**src/rtl/m_shiftcounter_pkg.sv**
```systemverilog
// Shared types and constants for the m_shiftcounter_n shift down-counter.
package m_shiftcounter_pkg;

   typedef enum logic {
      SHC_IDLE = 1'b0,
      SHC_RUN  = 1'b1
   } shc_state_e;

   localparam logic SHC_LD_DIRECT = 1'b0;
   localparam logic SHC_LD_SCALED = 1'b1;

   localparam int SHC_WIDTH_DEF = 5;
   localparam int SHC_SCALE_DEF = 3;

endpackage

```
**src/rtl/m_shcnt_ldval.sv**
```systemverilog
// Load-value mux for m_shiftcounter_n: direct or power-of-two scaled count, plus zero flag.
module m_shcnt_ldval
   import m_shiftcounter_pkg::*;
#(
   parameter int WIDTH = SHC_WIDTH_DEF,
   parameter int SCALE = SHC_SCALE_DEF
) (
   input  logic             ldscale_i,
   input  logic [WIDTH-1:0] b_i,
   output logic [WIDTH-1:0] v_o,
   output logic             vzero_o
);

   // Shifting within WIDTH bits drops B bits above WIDTH-1-SCALE and also covers SCALE=0.
   always_comb begin
      v_o = b_i;
      if (ldscale_i == SHC_LD_SCALED) begin
         v_o = b_i << SCALE;
      end
      vzero_o = (v_o == '0);
   end

endmodule

```
**src/rtl/m_shiftcounter_n.sv**
```systemverilog
// Parametrised shift down-counter with reload, zero-count handling and registered last-step flag.
// Optional stall input enabled by defining M_SHIFTCOUNTER_STALL_EN.
module m_shiftcounter_n
   import m_shiftcounter_pkg::*;
#(
   parameter int WIDTH = SHC_WIDTH_DEF,
   parameter int SCALE = SHC_SCALE_DEF
) (
   input  logic             clk,
   input  logic             rst,
   input  logic             ld,
   input  logic             ldscale,
   input  logic [WIDTH-1:0] B,
`ifdef M_SHIFTCOUNTER_STALL_EN
   input  logic             stall,
`endif
   output logic             busy,
   output logic [WIDTH-1:0] cnt,
   output logic             lastshift,
   output logic             r_issh0
);

   generate
      if (SCALE < 0 || SCALE > WIDTH - 1) begin : g_bad_scale
         $error("m_shiftcounter_n: SCALE must lie in 0..WIDTH-1");
      end
   endgenerate

   shc_state_e       state_q, state_d;
   logic [WIDTH-1:0] cnt_q, cnt_d;
   logic             r_issh0_q;
   logic [WIDTH-1:0] ldv;
   logic             ldv_zero;
   logic             hold;
   logic             cnt_is_one;

`ifdef M_SHIFTCOUNTER_STALL_EN
   assign hold = stall;
`else
   assign hold = 1'b0;
`endif

   m_shcnt_ldval #(
      .WIDTH(WIDTH),
      .SCALE(SCALE)
   ) u_ldval (
      .ldscale_i(ldscale),
      .b_i      (B),
      .v_o      (ldv),
      .vzero_o  (ldv_zero)
   );

   assign cnt_is_one = (cnt_q == WIDTH'(1));

   always_ff @(posedge clk) begin
      if (rst) begin
         state_q   <= SHC_IDLE;
         cnt_q     <= '0;
         r_issh0_q <= 1'b0;
      end else begin
         state_q   <= state_d;
         cnt_q     <= cnt_d;
         r_issh0_q <= lastshift;
      end
   end

   // Reload beats decrement and stall; RUN always holds cnt >= 1, so decrement never wraps.
   always_comb begin
      state_d = state_q;
      cnt_d   = cnt_q;
      if (ld) begin
         cnt_d   = ldv;
         state_d = ldv_zero ? SHC_IDLE : SHC_RUN;
      end else if (state_q == SHC_RUN && !hold) begin
         cnt_d   = cnt_q - WIDTH'(1);
         state_d = cnt_is_one ? SHC_IDLE : SHC_RUN;
      end
   end

   always_comb begin
      busy      = (state_q == SHC_RUN);
      lastshift = 1'b0;
      if (!rst) begin
         if (ld) begin
            lastshift = ldv_zero;
         end else begin
            lastshift = (state_q == SHC_RUN) && !hold && cnt_is_one;
         end
      end
   end

   assign cnt     = cnt_q;
   assign r_issh0 = r_issh0_q;

endmodule

```
**config.mk**
```make
export PLATFORM = asap7
export DESIGN_NAME = m_shiftcounter_n
export DESIGN_NICKNAME = d
export VERILOG_FILES = /design/src/rtl/m_shiftcounter_pkg.sv /design/src/rtl/m_shcnt_ldval.sv /design/src/rtl/m_shiftcounter_n.sv
export SDC_FILE = /design/constraint.sdc
export NUM_CORES = 1
export LEC_CHECK = 0
export ABC_AREA = 1
export BUFFER_PORTS_ARGS = -buffer_cell BUFx2_ASAP7_75t_R
export CAP_MARGIN = 20
export CORE_UTILIZATION = 46
export CORNER = TC
export CTS_CLUSTER_SIZE = 28
export DETAILED_ROUTE_END_ITERATION = 7
export PLACE_DENSITY = 0.74
export SYNTH_ARGS = -nofsm -noshare
export SYNTH_HDL_FRONTEND = slang
export SYNTH_HIERARCHICAL = 1
export SYNTH_MINIMUM_KEEP_SIZE = 0
export SYNTH_SLANG_ARGS = --single-unit
```
**constraint.sdc**
```tcl
# times in ps, capacitances in fF
create_clock -name clk -period 154 [get_ports clk]
set_clock_uncertainty 10 [all_clocks]
set_input_delay 15.4 -clock clk [delete_from_list [all_inputs] [get_ports clk]]
set_output_delay 15.4 -clock clk [all_outputs]
set_load 10 [all_outputs]
```
==> impl_metrics.toml, run 1 <==
[run_status]
status = "finished with violations"
violations = "negative setup slack"

[sta]
max_freq_ghz = 4.47
period_share_pct = 145
rsz0062_at_grt = "true"
hold_violations = 0
setup_viol = 14
tns_ps = -483
setup_ws_ps = -69.6
tightest_slew_ps = 37.5
relSlewSlack_pct = 88.3
slew_violations = 0
period_needed_ps = 224

[clocking]
htree_levels = 1
clk_path_buf_depth = 2
clkTransAtPathRegs_ps = 17
cts.sinks = 7
clk_latency_ps = 39
cts_buffers = 3
cts_root_buffer = "BUFx2"
tritoncts = "done"

[placement]
dpl.hpwl_microns = 139
io_buffers = 16
gp_congestion = 0.469
dp_worst_setup_slack_ps = -47.6

[worst_setup_path]
path_max_fanout = 2
critPathKind = "reg2out"
worstPathRequired_ps = 129
crit_path_cell_trace = "INVx3, NOR2x2, OR2x6, AOI21x1, BUFx6f"
cp_slowest_stage_delay_ps = 62
arrival_ps = 198
r2r_slack_ps = -49
startpoint_type = "flip-flop"
end_kind = "output pin"
slowest_stage = "DFFHQNx1"

[yosys]
synth_area_per_cell_sq_um = 0.127
yosysWarnings = 33
synth-simple-area-share_pct = 29.9
ys_types = 21
synth_cells = 66
synth_compound_area_share_pct = 32.3
synth_seq_cells = 7
synthAdderAreaFrac_pct = 0
ys_seq_area_share_pct = 24.3
syn-num-nets = 75
synth_comb_area_leader = "compound AO/OA/AOI/OAI gates"
synth_xor_area_share_pct = 1.91
syn_area_sq_um = 8.38

[worst_hold_path]
hold_class = "in2reg"

[routing]
route.m4.wl_microns = 17
drcViolationCount = 0
dr_wl_m3_microns = 114
dr.pass1.iters = 2
wire_per_inst_microns = 1.40
via_per_inst = 5.14
postRouteAntennaNets = 0
drtIter0Drc = 3
drt-total-wl_microns = 208
vias = 766
wl_m2_microns = 68

[pwr]
intPower_mw = 0.149
leakage_nw = 17.4
p_comb_share_pct = 53.0
p_per_area_nw_per_um2 = 15600
switchingPower_mw = 0.0873
seq_power_share_pct = 26.3
swShare_pct = 37.0
finalPower_mw = 0.236
pwr-share-clk_pct = 20.7
ir_drop_uv = 5120

[global_routing]
grt_start_max_net_pins = 7
grt_overflow = 0
grt_pass1_vias = 749
grt_pass1_wl_microns = 314
grt_usage_pct = 6.74

[layout]
layout_common_cells = "BUFx3, BUFx2, BUFx6f, AOI21x1"
final_common_cell = "BUFx3"
nets = 129
antenna-diode-count = 0
area_growth_syn_to_layout_pct = 80.4
layout-drive-gt1-share_pct = 65.5

[floorplanning]
die_h_microns = 6.27
dieWidth_microns = 6.27
dieArea_sq_um = 39.3
row_count = 15
start_util_pct = 49.1
num_io_pins = 17
core_area_sq_um = 17.1

[job]
drv_cap = 0
[path summary, 6_finish.rpt]
path / cells past startpoint / end / start
hold / removal: 4 / cnt[1]$_SDFFE_PP0P_ / B[1]
hold reg to reg: 3 / busy$_SDFF_PP0_ / cnt[0]$_SDFFE_PP0P_
setup reg to reg: 6 / cnt[2]$_SDFFE_PP0P_ / cnt[0]$_SDFFE_PP0P_
setup / recovery: 5 / lastshift / busy$_SDFF_PP0_
[worst max-delay path: cells and delay by family (launching register included)]
family,cells,cell delay (ps)
flops,1,62
compound gates,1,14
buf+inv,2,41
simple gates,2,40
[final cells by class]
class,instances,area [sq um]
clock buffers,4,0.292
repair buffers,52,5.73
multi-input cells,47,5.50
fillers,66,1.94
inverters,9,0.671
flip-flops and latches,7,2.06
well taps,30,0.875
[registers in the layout, indices dropped and copies added (netlist names)]
name	cells
busy	1
r_issh0	1
cnt	5
[cells in the mapped netlist]
cell type	number	area (sq um)
AOI21x1	9	1.05
AND2x2	7	0.612
DFFHQNx1	7	2.04
INVx1	7	0.306
NOR2x1	6	0.525
AOI22x1	5	0.729
OAI21x1	5	0.583
NAND2x1	4	0.350
NOR2x2	3	0.437
AO21x1	2	0.175
AND4x1	1	0.102
AOI211x1	1	0.175
BUFx12f	1	0.262
BUFx3	1	0.0875
BUFx6f	1	0.146
INVx3	1	0.0729
INVx4	1	0.0875
NAND2x2	1	0.146
NOR3x1	1	0.160
OR2x6	1	0.175
XOR2x2	1	0.160
[cells by family after synthesis]
| group | after synthesis |
|---|---|
| AO/OA/AOI/OAI | 22 |
| flip-flops | 7 |
| buffers and inverters | 12 |
| XOR/XNOR | 1 |
| AND/OR/NAND/NOR | 24 |
[per-layer routing]
| metal | part of all wire (%) | track usage, % | vias to the layer above |
|---|---|---|---|
| M1 | - | - | 322 |
| M2 | 33 | 12.8 | 400 |
| M3 | 55 | 14.4 | 35 |
| M4 | 8.2 | 2.52 | 9 |
| M5 | 3.8 | 3.06 | 0 |
| M6 | 0 | 0 | 0 |
| M7 | 0 | 0 | - |
[stage by stage]
step | std cells | util (%) | instance area, sq um | hold WS (ps)
floorplan | 66 | - | 8.56 | 18.0
global placement | 130 | 70.3 | 12.0 | 37.7
detailed placement | 130 | 70.3 | 12.0 | 37.6
CTS | 145 | 83.6 | 14.3 | 11.5
global route | 149 | 88.6 | 15.1 | 9.66
finish | 149 | 88.6 | 15.1 | 9.65
[repair_timing]
action                                  4_1_cts  5_1_grt
endpoints found under the setup margin       15       15
setup buffers                                11        9
hold buffers                                  1        0
pin swaps                                    16        4
hold endpoints to repair                      1        0
resized for setup                            35       14
[power by group through the flow]
stage / registers [mW] / clock network (mW) / logic (mW)
after CTS: 0.0620 / 0.0465 / 0.114
after global routing: 0.0623 / 0.0509 / 0.129
after floorplan: 0.0662 / 0 / 0.0634
after detailed placement: 0.0638 / 0 / 0.0921
after global placement: 0.0638 / 0 / 0.0915
final: 0.0621 / 0.0489 / 0.125
Power figures use the tool's default switching activity.
==> run 2, diff against run 1 <==
PLACE_DENSITY = 0.84   (was 0.74)
==> run 2 against run 1 <==
Net effect: the flow still finishes with violations (negative setup slack); first-iteration DRC count decreased by 33%; count of clock-buffer cells in the layout is the same; via count grew 1.3%; wire length unchanged; non-clock buffer count down 2; core utilization fell by 4.4 points; total power shrank 4.4%; global-route usage is 0.10 points lower; cell count down 1.3%; combinational power shrank 6%; worst hold slack worse by 9.2 ps; critical path type unchanged.
==> impl_metrics.toml, run 2 (same netlist as run 1, synthesis figures left out) <==
[run_status]
status = "finished with violations"
violations = "negative setup slack"

[pwr]
p_per_area_nw_per_um2 = 15700
ir_drop_uv = 4530
leakage_nw = 15.7

[routing]
via_per_inst = 5.28
drcViolationCount = 0
vias = 776
wire_per_inst_microns = 1.41
postRouteAntennaNets = 0
drt-total-wl_microns = 208
drtIter0Drc = 2
dr.pass1.iters = 3

[global_routing]
grt_start_max_net_pins = 6
grt_use_m4_pct = 1.95
gr-usage-m3_pct = 16.2
grt_pass1_vias = 752
grt_usage_pct = 6.64
grt_pass1_wl_microns = 310
grtUsagem2_pct = 11.2
grt-busiest-layer = "M3"
grt_overflow = 0

[worst_setup_path]
endpoint = "lastshift"
regToRegStartpoint = "cnt[1]$_SDFFE_PP0P_"
critPathLaunch = "busy$_SDFF_PP0_"
r2r_slack_ps = -38
worstPathRequired_ps = 129
startpoint_type = "flip-flop"
r2r_end = "cnt[2]$_SDFFE_PP0P_"
arrival_ps = 191
end_kind = "output pin"
rr_worst_depth = 6
path_max_fanout = 2
critPathKind = "reg2out"

[clocking]
postCtsHoldBufs = 0
clk_latency_ps = 38
clkTransAtPathRegs_ps = 15
cts.sinks = 7
cts_root_buffer = "BUFx2"
clk_path_buf_depth = 2
tritoncts = "done"
cts_buffers = 3
htree_levels = 1

[sta]
tightest_slew_ps = 36.2
slew_violations = 0
setup_ws_ps = -62.0
rsz0062_at_grt = "true"
period_share_pct = 140
period_needed_ps = 216
setup_viol = 14
whs_ps = 0.442
hold_violations = 0
relSlewSlack_pct = 88.7
max_freq_ghz = 4.63

[placement]
io_buffers = 16
dpl.hpwl_microns = 145
gp_congestion = 0.481
dp_worst_setup_slack_ps = -46.4
dp.cells = 131

[layout]
antenna-diode-count = 0
final_cells = 147
nets = 127
final_common_cell = "BUFx3"
area_growth_syn_to_layout_pct = 71.3
layout_common_cells = "BUFx3, BUFx2, AOI21x1"
layout-drive-gt1-share_pct = 65.0
largest_reg_flops = 5

[worst_hold_path]
hold_class = "in2reg"

[floorplanning]
start_util_pct = 49.1
die_h_microns = 6.27
core_area_sq_um = 17.1
num_io_pins = 17
dieWidth_microns = 6.27
dieArea_sq_um = 39.3
row_count = 15

[job]
drv_cap = 0
-- run 2: changes by cell type in the layout (fill, tap and decap cells not counted) --
cell / delta
BUFx3: +7
BUFx6f: -7
BUFx12f: -1
INVx5: -1
BUFx2: -1
INVx4: +1
-- run 2: power by group --
group | leakage [nW] | total (mW) | internal (mW) | switching, mW
sequential | 1.63 | 0.0622 | 0.0594 | 0.00281
clock | 0.273 | 0.0458 | 0.0261 | 0.0197
combinational | 13.8 | 0.118 | 0.0572 | 0.0603
total | 15.7 | 0.226 | 0.143 | 0.0829
-- run 2: per-layer routing --
metal | wire length (microns) | up-vias
M3 | 120 | 42
M5 | 9 | 0
M4 | 14 | 13
M1 | - | 318
M6 | 0 | 0
M2 | 64 | 403
M7 | 0 | -
-- run 2: how the worst min path moves through the flow --
| stage | startpoint | end | depth (start not counted) |
|---|---|---|---|
| 3_3_place_gp | rst | cnt[1]$_SDFFE_PP0P_ | 3 |
| 4_1_cts | rst | cnt[1]$_SDFFE_PP0P_ | 3 |
| 5_1_grt | rst | cnt[1]$_SDFFE_PP0P_ | 3 |
| 6_report | rst | cnt[1]$_SDFFE_PP0P_ | 3 |
| 2_1_floorplan | rst | cnt[1]$_SDFFE_PP0P_ | 2 |
| 3_5_place_dp | rst | cnt[1]$_SDFFE_PP0P_ | 3 |
-- run 2: layout make-up --
cell class | instances | area [sq um]
clock buffer | 4 | 0.292
fill | 76 | 2.70
inverter | 9 | 0.656
multi-input combinational | 47 | 5.50
sequential | 7 | 2.06
tap | 30 | 0.875
timing repair buffer | 50 | 4.99
-- run 2: critical path, cell delays in order, from the launching register on --
cell and delay, ps:
DFFHQNx1 60, INVx3 15, NOR2x2 12, OR2x6 27, AOI21x1 14, BUFx6f 24
-- run 2: stage by stage --
step / setup TNS (ps) / power, mW / utilization (%) / instance area, sq um
finish: -405 / 0.226 / 84.2 / 14.4
global route: -470 / 0.232 / 84.2 / 14.4
CTS: -349 / 0.215 / 80.2 / 13.7
detailed placement: -245 / 0.157 / 70.9 / 12.1
global placement: -230 / 0.155 / 70.9 / 12.1
floorplan: -224 / 0.130 / - / 8.56
-- run 2: what timing repair did --
item                                    in CTS  in global routing
resized for setup                           24                  9
endpoints found under the setup margin      15                 15
cloned                                       0                  0
pin swaps                                    5                 16
setup buffers                                9                  8
==> run 3, diff against run 2 <==
CORE_UTILIZATION = 49   (was 46)
CTS_BUF_LIST = BUFx4_ASAP7_75t_R   (was unset)
CTS_CLUSTER_SIZE = 30   (was 28)
PLACE_DENSITY = 0.88   (was 0.84)
==> run 3 against run 2 <==
Net effect: the run still ends with negative setup slack unresolved; global-route usage is 2.4 points higher; die area is 4.2% lower; first-iteration DRC count grew to 2.5 times the previous value; non-clock buffer count is 3 higher; cell count is 2.0% higher; worst setup slack worse by 13 ps; worst hold slack better by 3.6 ps.
==> impl_metrics.toml, run 3 (same netlist as run 1, synthesis figures left out) <==
[run_status]
status = "finished with violations"
violations = "negative setup slack"

[worst_setup_path]
r2r_end = "busy$_SDFF_PP0_"
r2r_slack_ps = -49
end_kind = "output pin"
cp_slowest_stage_delay_ps = 59
arrival_ps = 204
startpoint_type = "flip-flop"
regToRegStartpoint = "busy$_SDFF_PP0_"
slowest_stage = "DFFHQNx2"
crit_path_cell_trace = "AND4x1, NAND2x1, AOI21x1, BUFx6f"
crit_buf_inv = 1
path_max_fanout = 2
worstPathRequired_ps = 129
cp_top_family = "flip-flops"
critPathKind = "reg2out"
rr_worst_depth = 7

[placement]
io_buffers = 16
place_area_sq_um = 12.1
dpl.hpwl_microns = 150
dp_worst_setup_slack_ps = -47.1
dp.cells = 131
gp_congestion = 0.491

[global_routing]
grt_usage_pct = 8.99
grt_start_max_net_pins = 6
grt_pass1_vias = 853
grt_overflow = 0
grt_pass1_wl_microns = 385

[routing]
drt-total-wl_microns = 220
postRouteAntennaNets = 0
via_per_inst = 5.05
vias = 757
wire_per_inst_microns = 1.47
drcViolationCount = 0
drtIter0Drc = 5
dr.pass1.iters = 3

[layout]
fin_area_sq_um = 15.3
multi_input_area_sq_um = 5.55
layout-drive-gt1-share_pct = 66.7
nets = 130
area_growth_syn_to_layout_pct = 81.9
largest_reg_flops = 5
layout_common_cells = "BUFx3, BUFx6f, BUFx2, AOI21x1"
fillers = 51
final_cells = 150
seqCellArea_sq_um = 2.06
postLayoutCoreUtil_pct = 91.8
final_common_cell = "BUFx3"
antenna-diode-count = 0

[job]
drv_cap = 0

[worst_hold_path]
whs_endpoint = "cnt[2]$_SDFFE_PP0P_"
min_from = "B[2]"
hold_class = "in2reg"
hold_depth = 4

[sta]
max_freq_ghz = 4.37
slew_violations = 0
whs_ps = 4.00
relSlewSlack_pct = 84.1
period_needed_ps = 229
tightest_slew_ps = 50.8
rsz0062_at_grt = "true"
period_share_pct = 149
setup_ws_ps = -75.0
hold_violations = 0
setup_viol = 15

[clocking]
cts.sinks = 7
clkTransAtPathRegs_ps = 13
cts_root_buffer = "BUFx4"
tritoncts = "done"
clk_latency_ps = 46
cts_buffers = 3
htree_levels = 1
clk_path_buf_depth = 2

[floorplanning]
die_h_microns = 6.14
num_io_pins = 17
start_util_pct = 50.4
core_area_sq_um = 16.6
dieArea_sq_um = 37.7
dieWidth_microns = 6.14
row_count = 15

[pwr]
leakage_nw = 17.5
ir_drop_uv = 5020
p_per_area_nw_per_um2 = 16600
[run 3: changes by cell type in the layout (fill, tap and decap cells not counted), sizes merged]
cell | previous run | this run
BUF | 54 | 57
[run 3: cell type report]
| cell class | instances | share of cell area (%) |
|---|---|---|
| flip-flops and latches | 7 | 13.5 |
| repair buffers | 53 | 37.3 |
| multi-input cells | 47 | 36.4 |
| well taps | 30 | 5.74 |
| clock buffers | 4 | 2.68 |
| inverters | 9 | 4.40 |
[run 3: worst max path at each step]
stage / startpoint / end / cells after the start
finish: cnt[1]$_SDFFE_PP0P_ / lastshift / 4
global route: busy$_SDFF_PP0_ / lastshift / 5
CTS: cnt[1]$_SDFFE_PP0P_ / lastshift / 4
detailed placement: ldscale / lastshift / 9
global placement: ldscale / lastshift / 9
floorplan: busy$_SDFF_PP0_ / lastshift / 4
[run 3: worst register-to-register path: cells and delay by family (launching register included)]
family | cells | stage delay [ps]
AOI/OAI and AO/OA | 1 | 14
buffers and inverters | 4 | 67
DFF | 1 | 61
and+or+nand+nor | 2 | 40
[run 3: through the flow]
stage / total power [mW] / setup TNS, ps
6_report: 0.254 / -547
5_1_grt: 0.260 / -614
4_1_cts: 0.250 / -528
3_5_place_dp: 0.157 / -247
3_3_place_gp: 0.156 / -228
2_1_floorplan: 0.130 / -224
[run 3: per-layer routing]
layer | share of wire [%] | wire (microns) | up-vias | GRT usage [%]
M6 | 0 | 0 | 0 | 0
M5 | 4.5 | 10 | 0 | 4.13
M3 | 53 | 117 | 38 | 20.1
M2 | 33 | 73 | 385 | 16.4
M1 | - | - | 324 | -
M4 | 8.6 | 19 | 10 | 3.07
M7 | 0 | 0 | - | 0
[run 3: what timing repair did]
item	in CTS	in global routing
setup buffers	18	6
hold buffers	1	0
setup endpoints to repair	15	15
gates resized for setup	39	7
pin swaps	19	13
endpoints found under the hold margin	5	0
[run 3: report_power, final]
group,internal (mW),switching [mW]
combinational,0.0621,0.0626
clock,0.0461,0.0206
sequential,0.0595,0.00279
total,0.168,0.0860
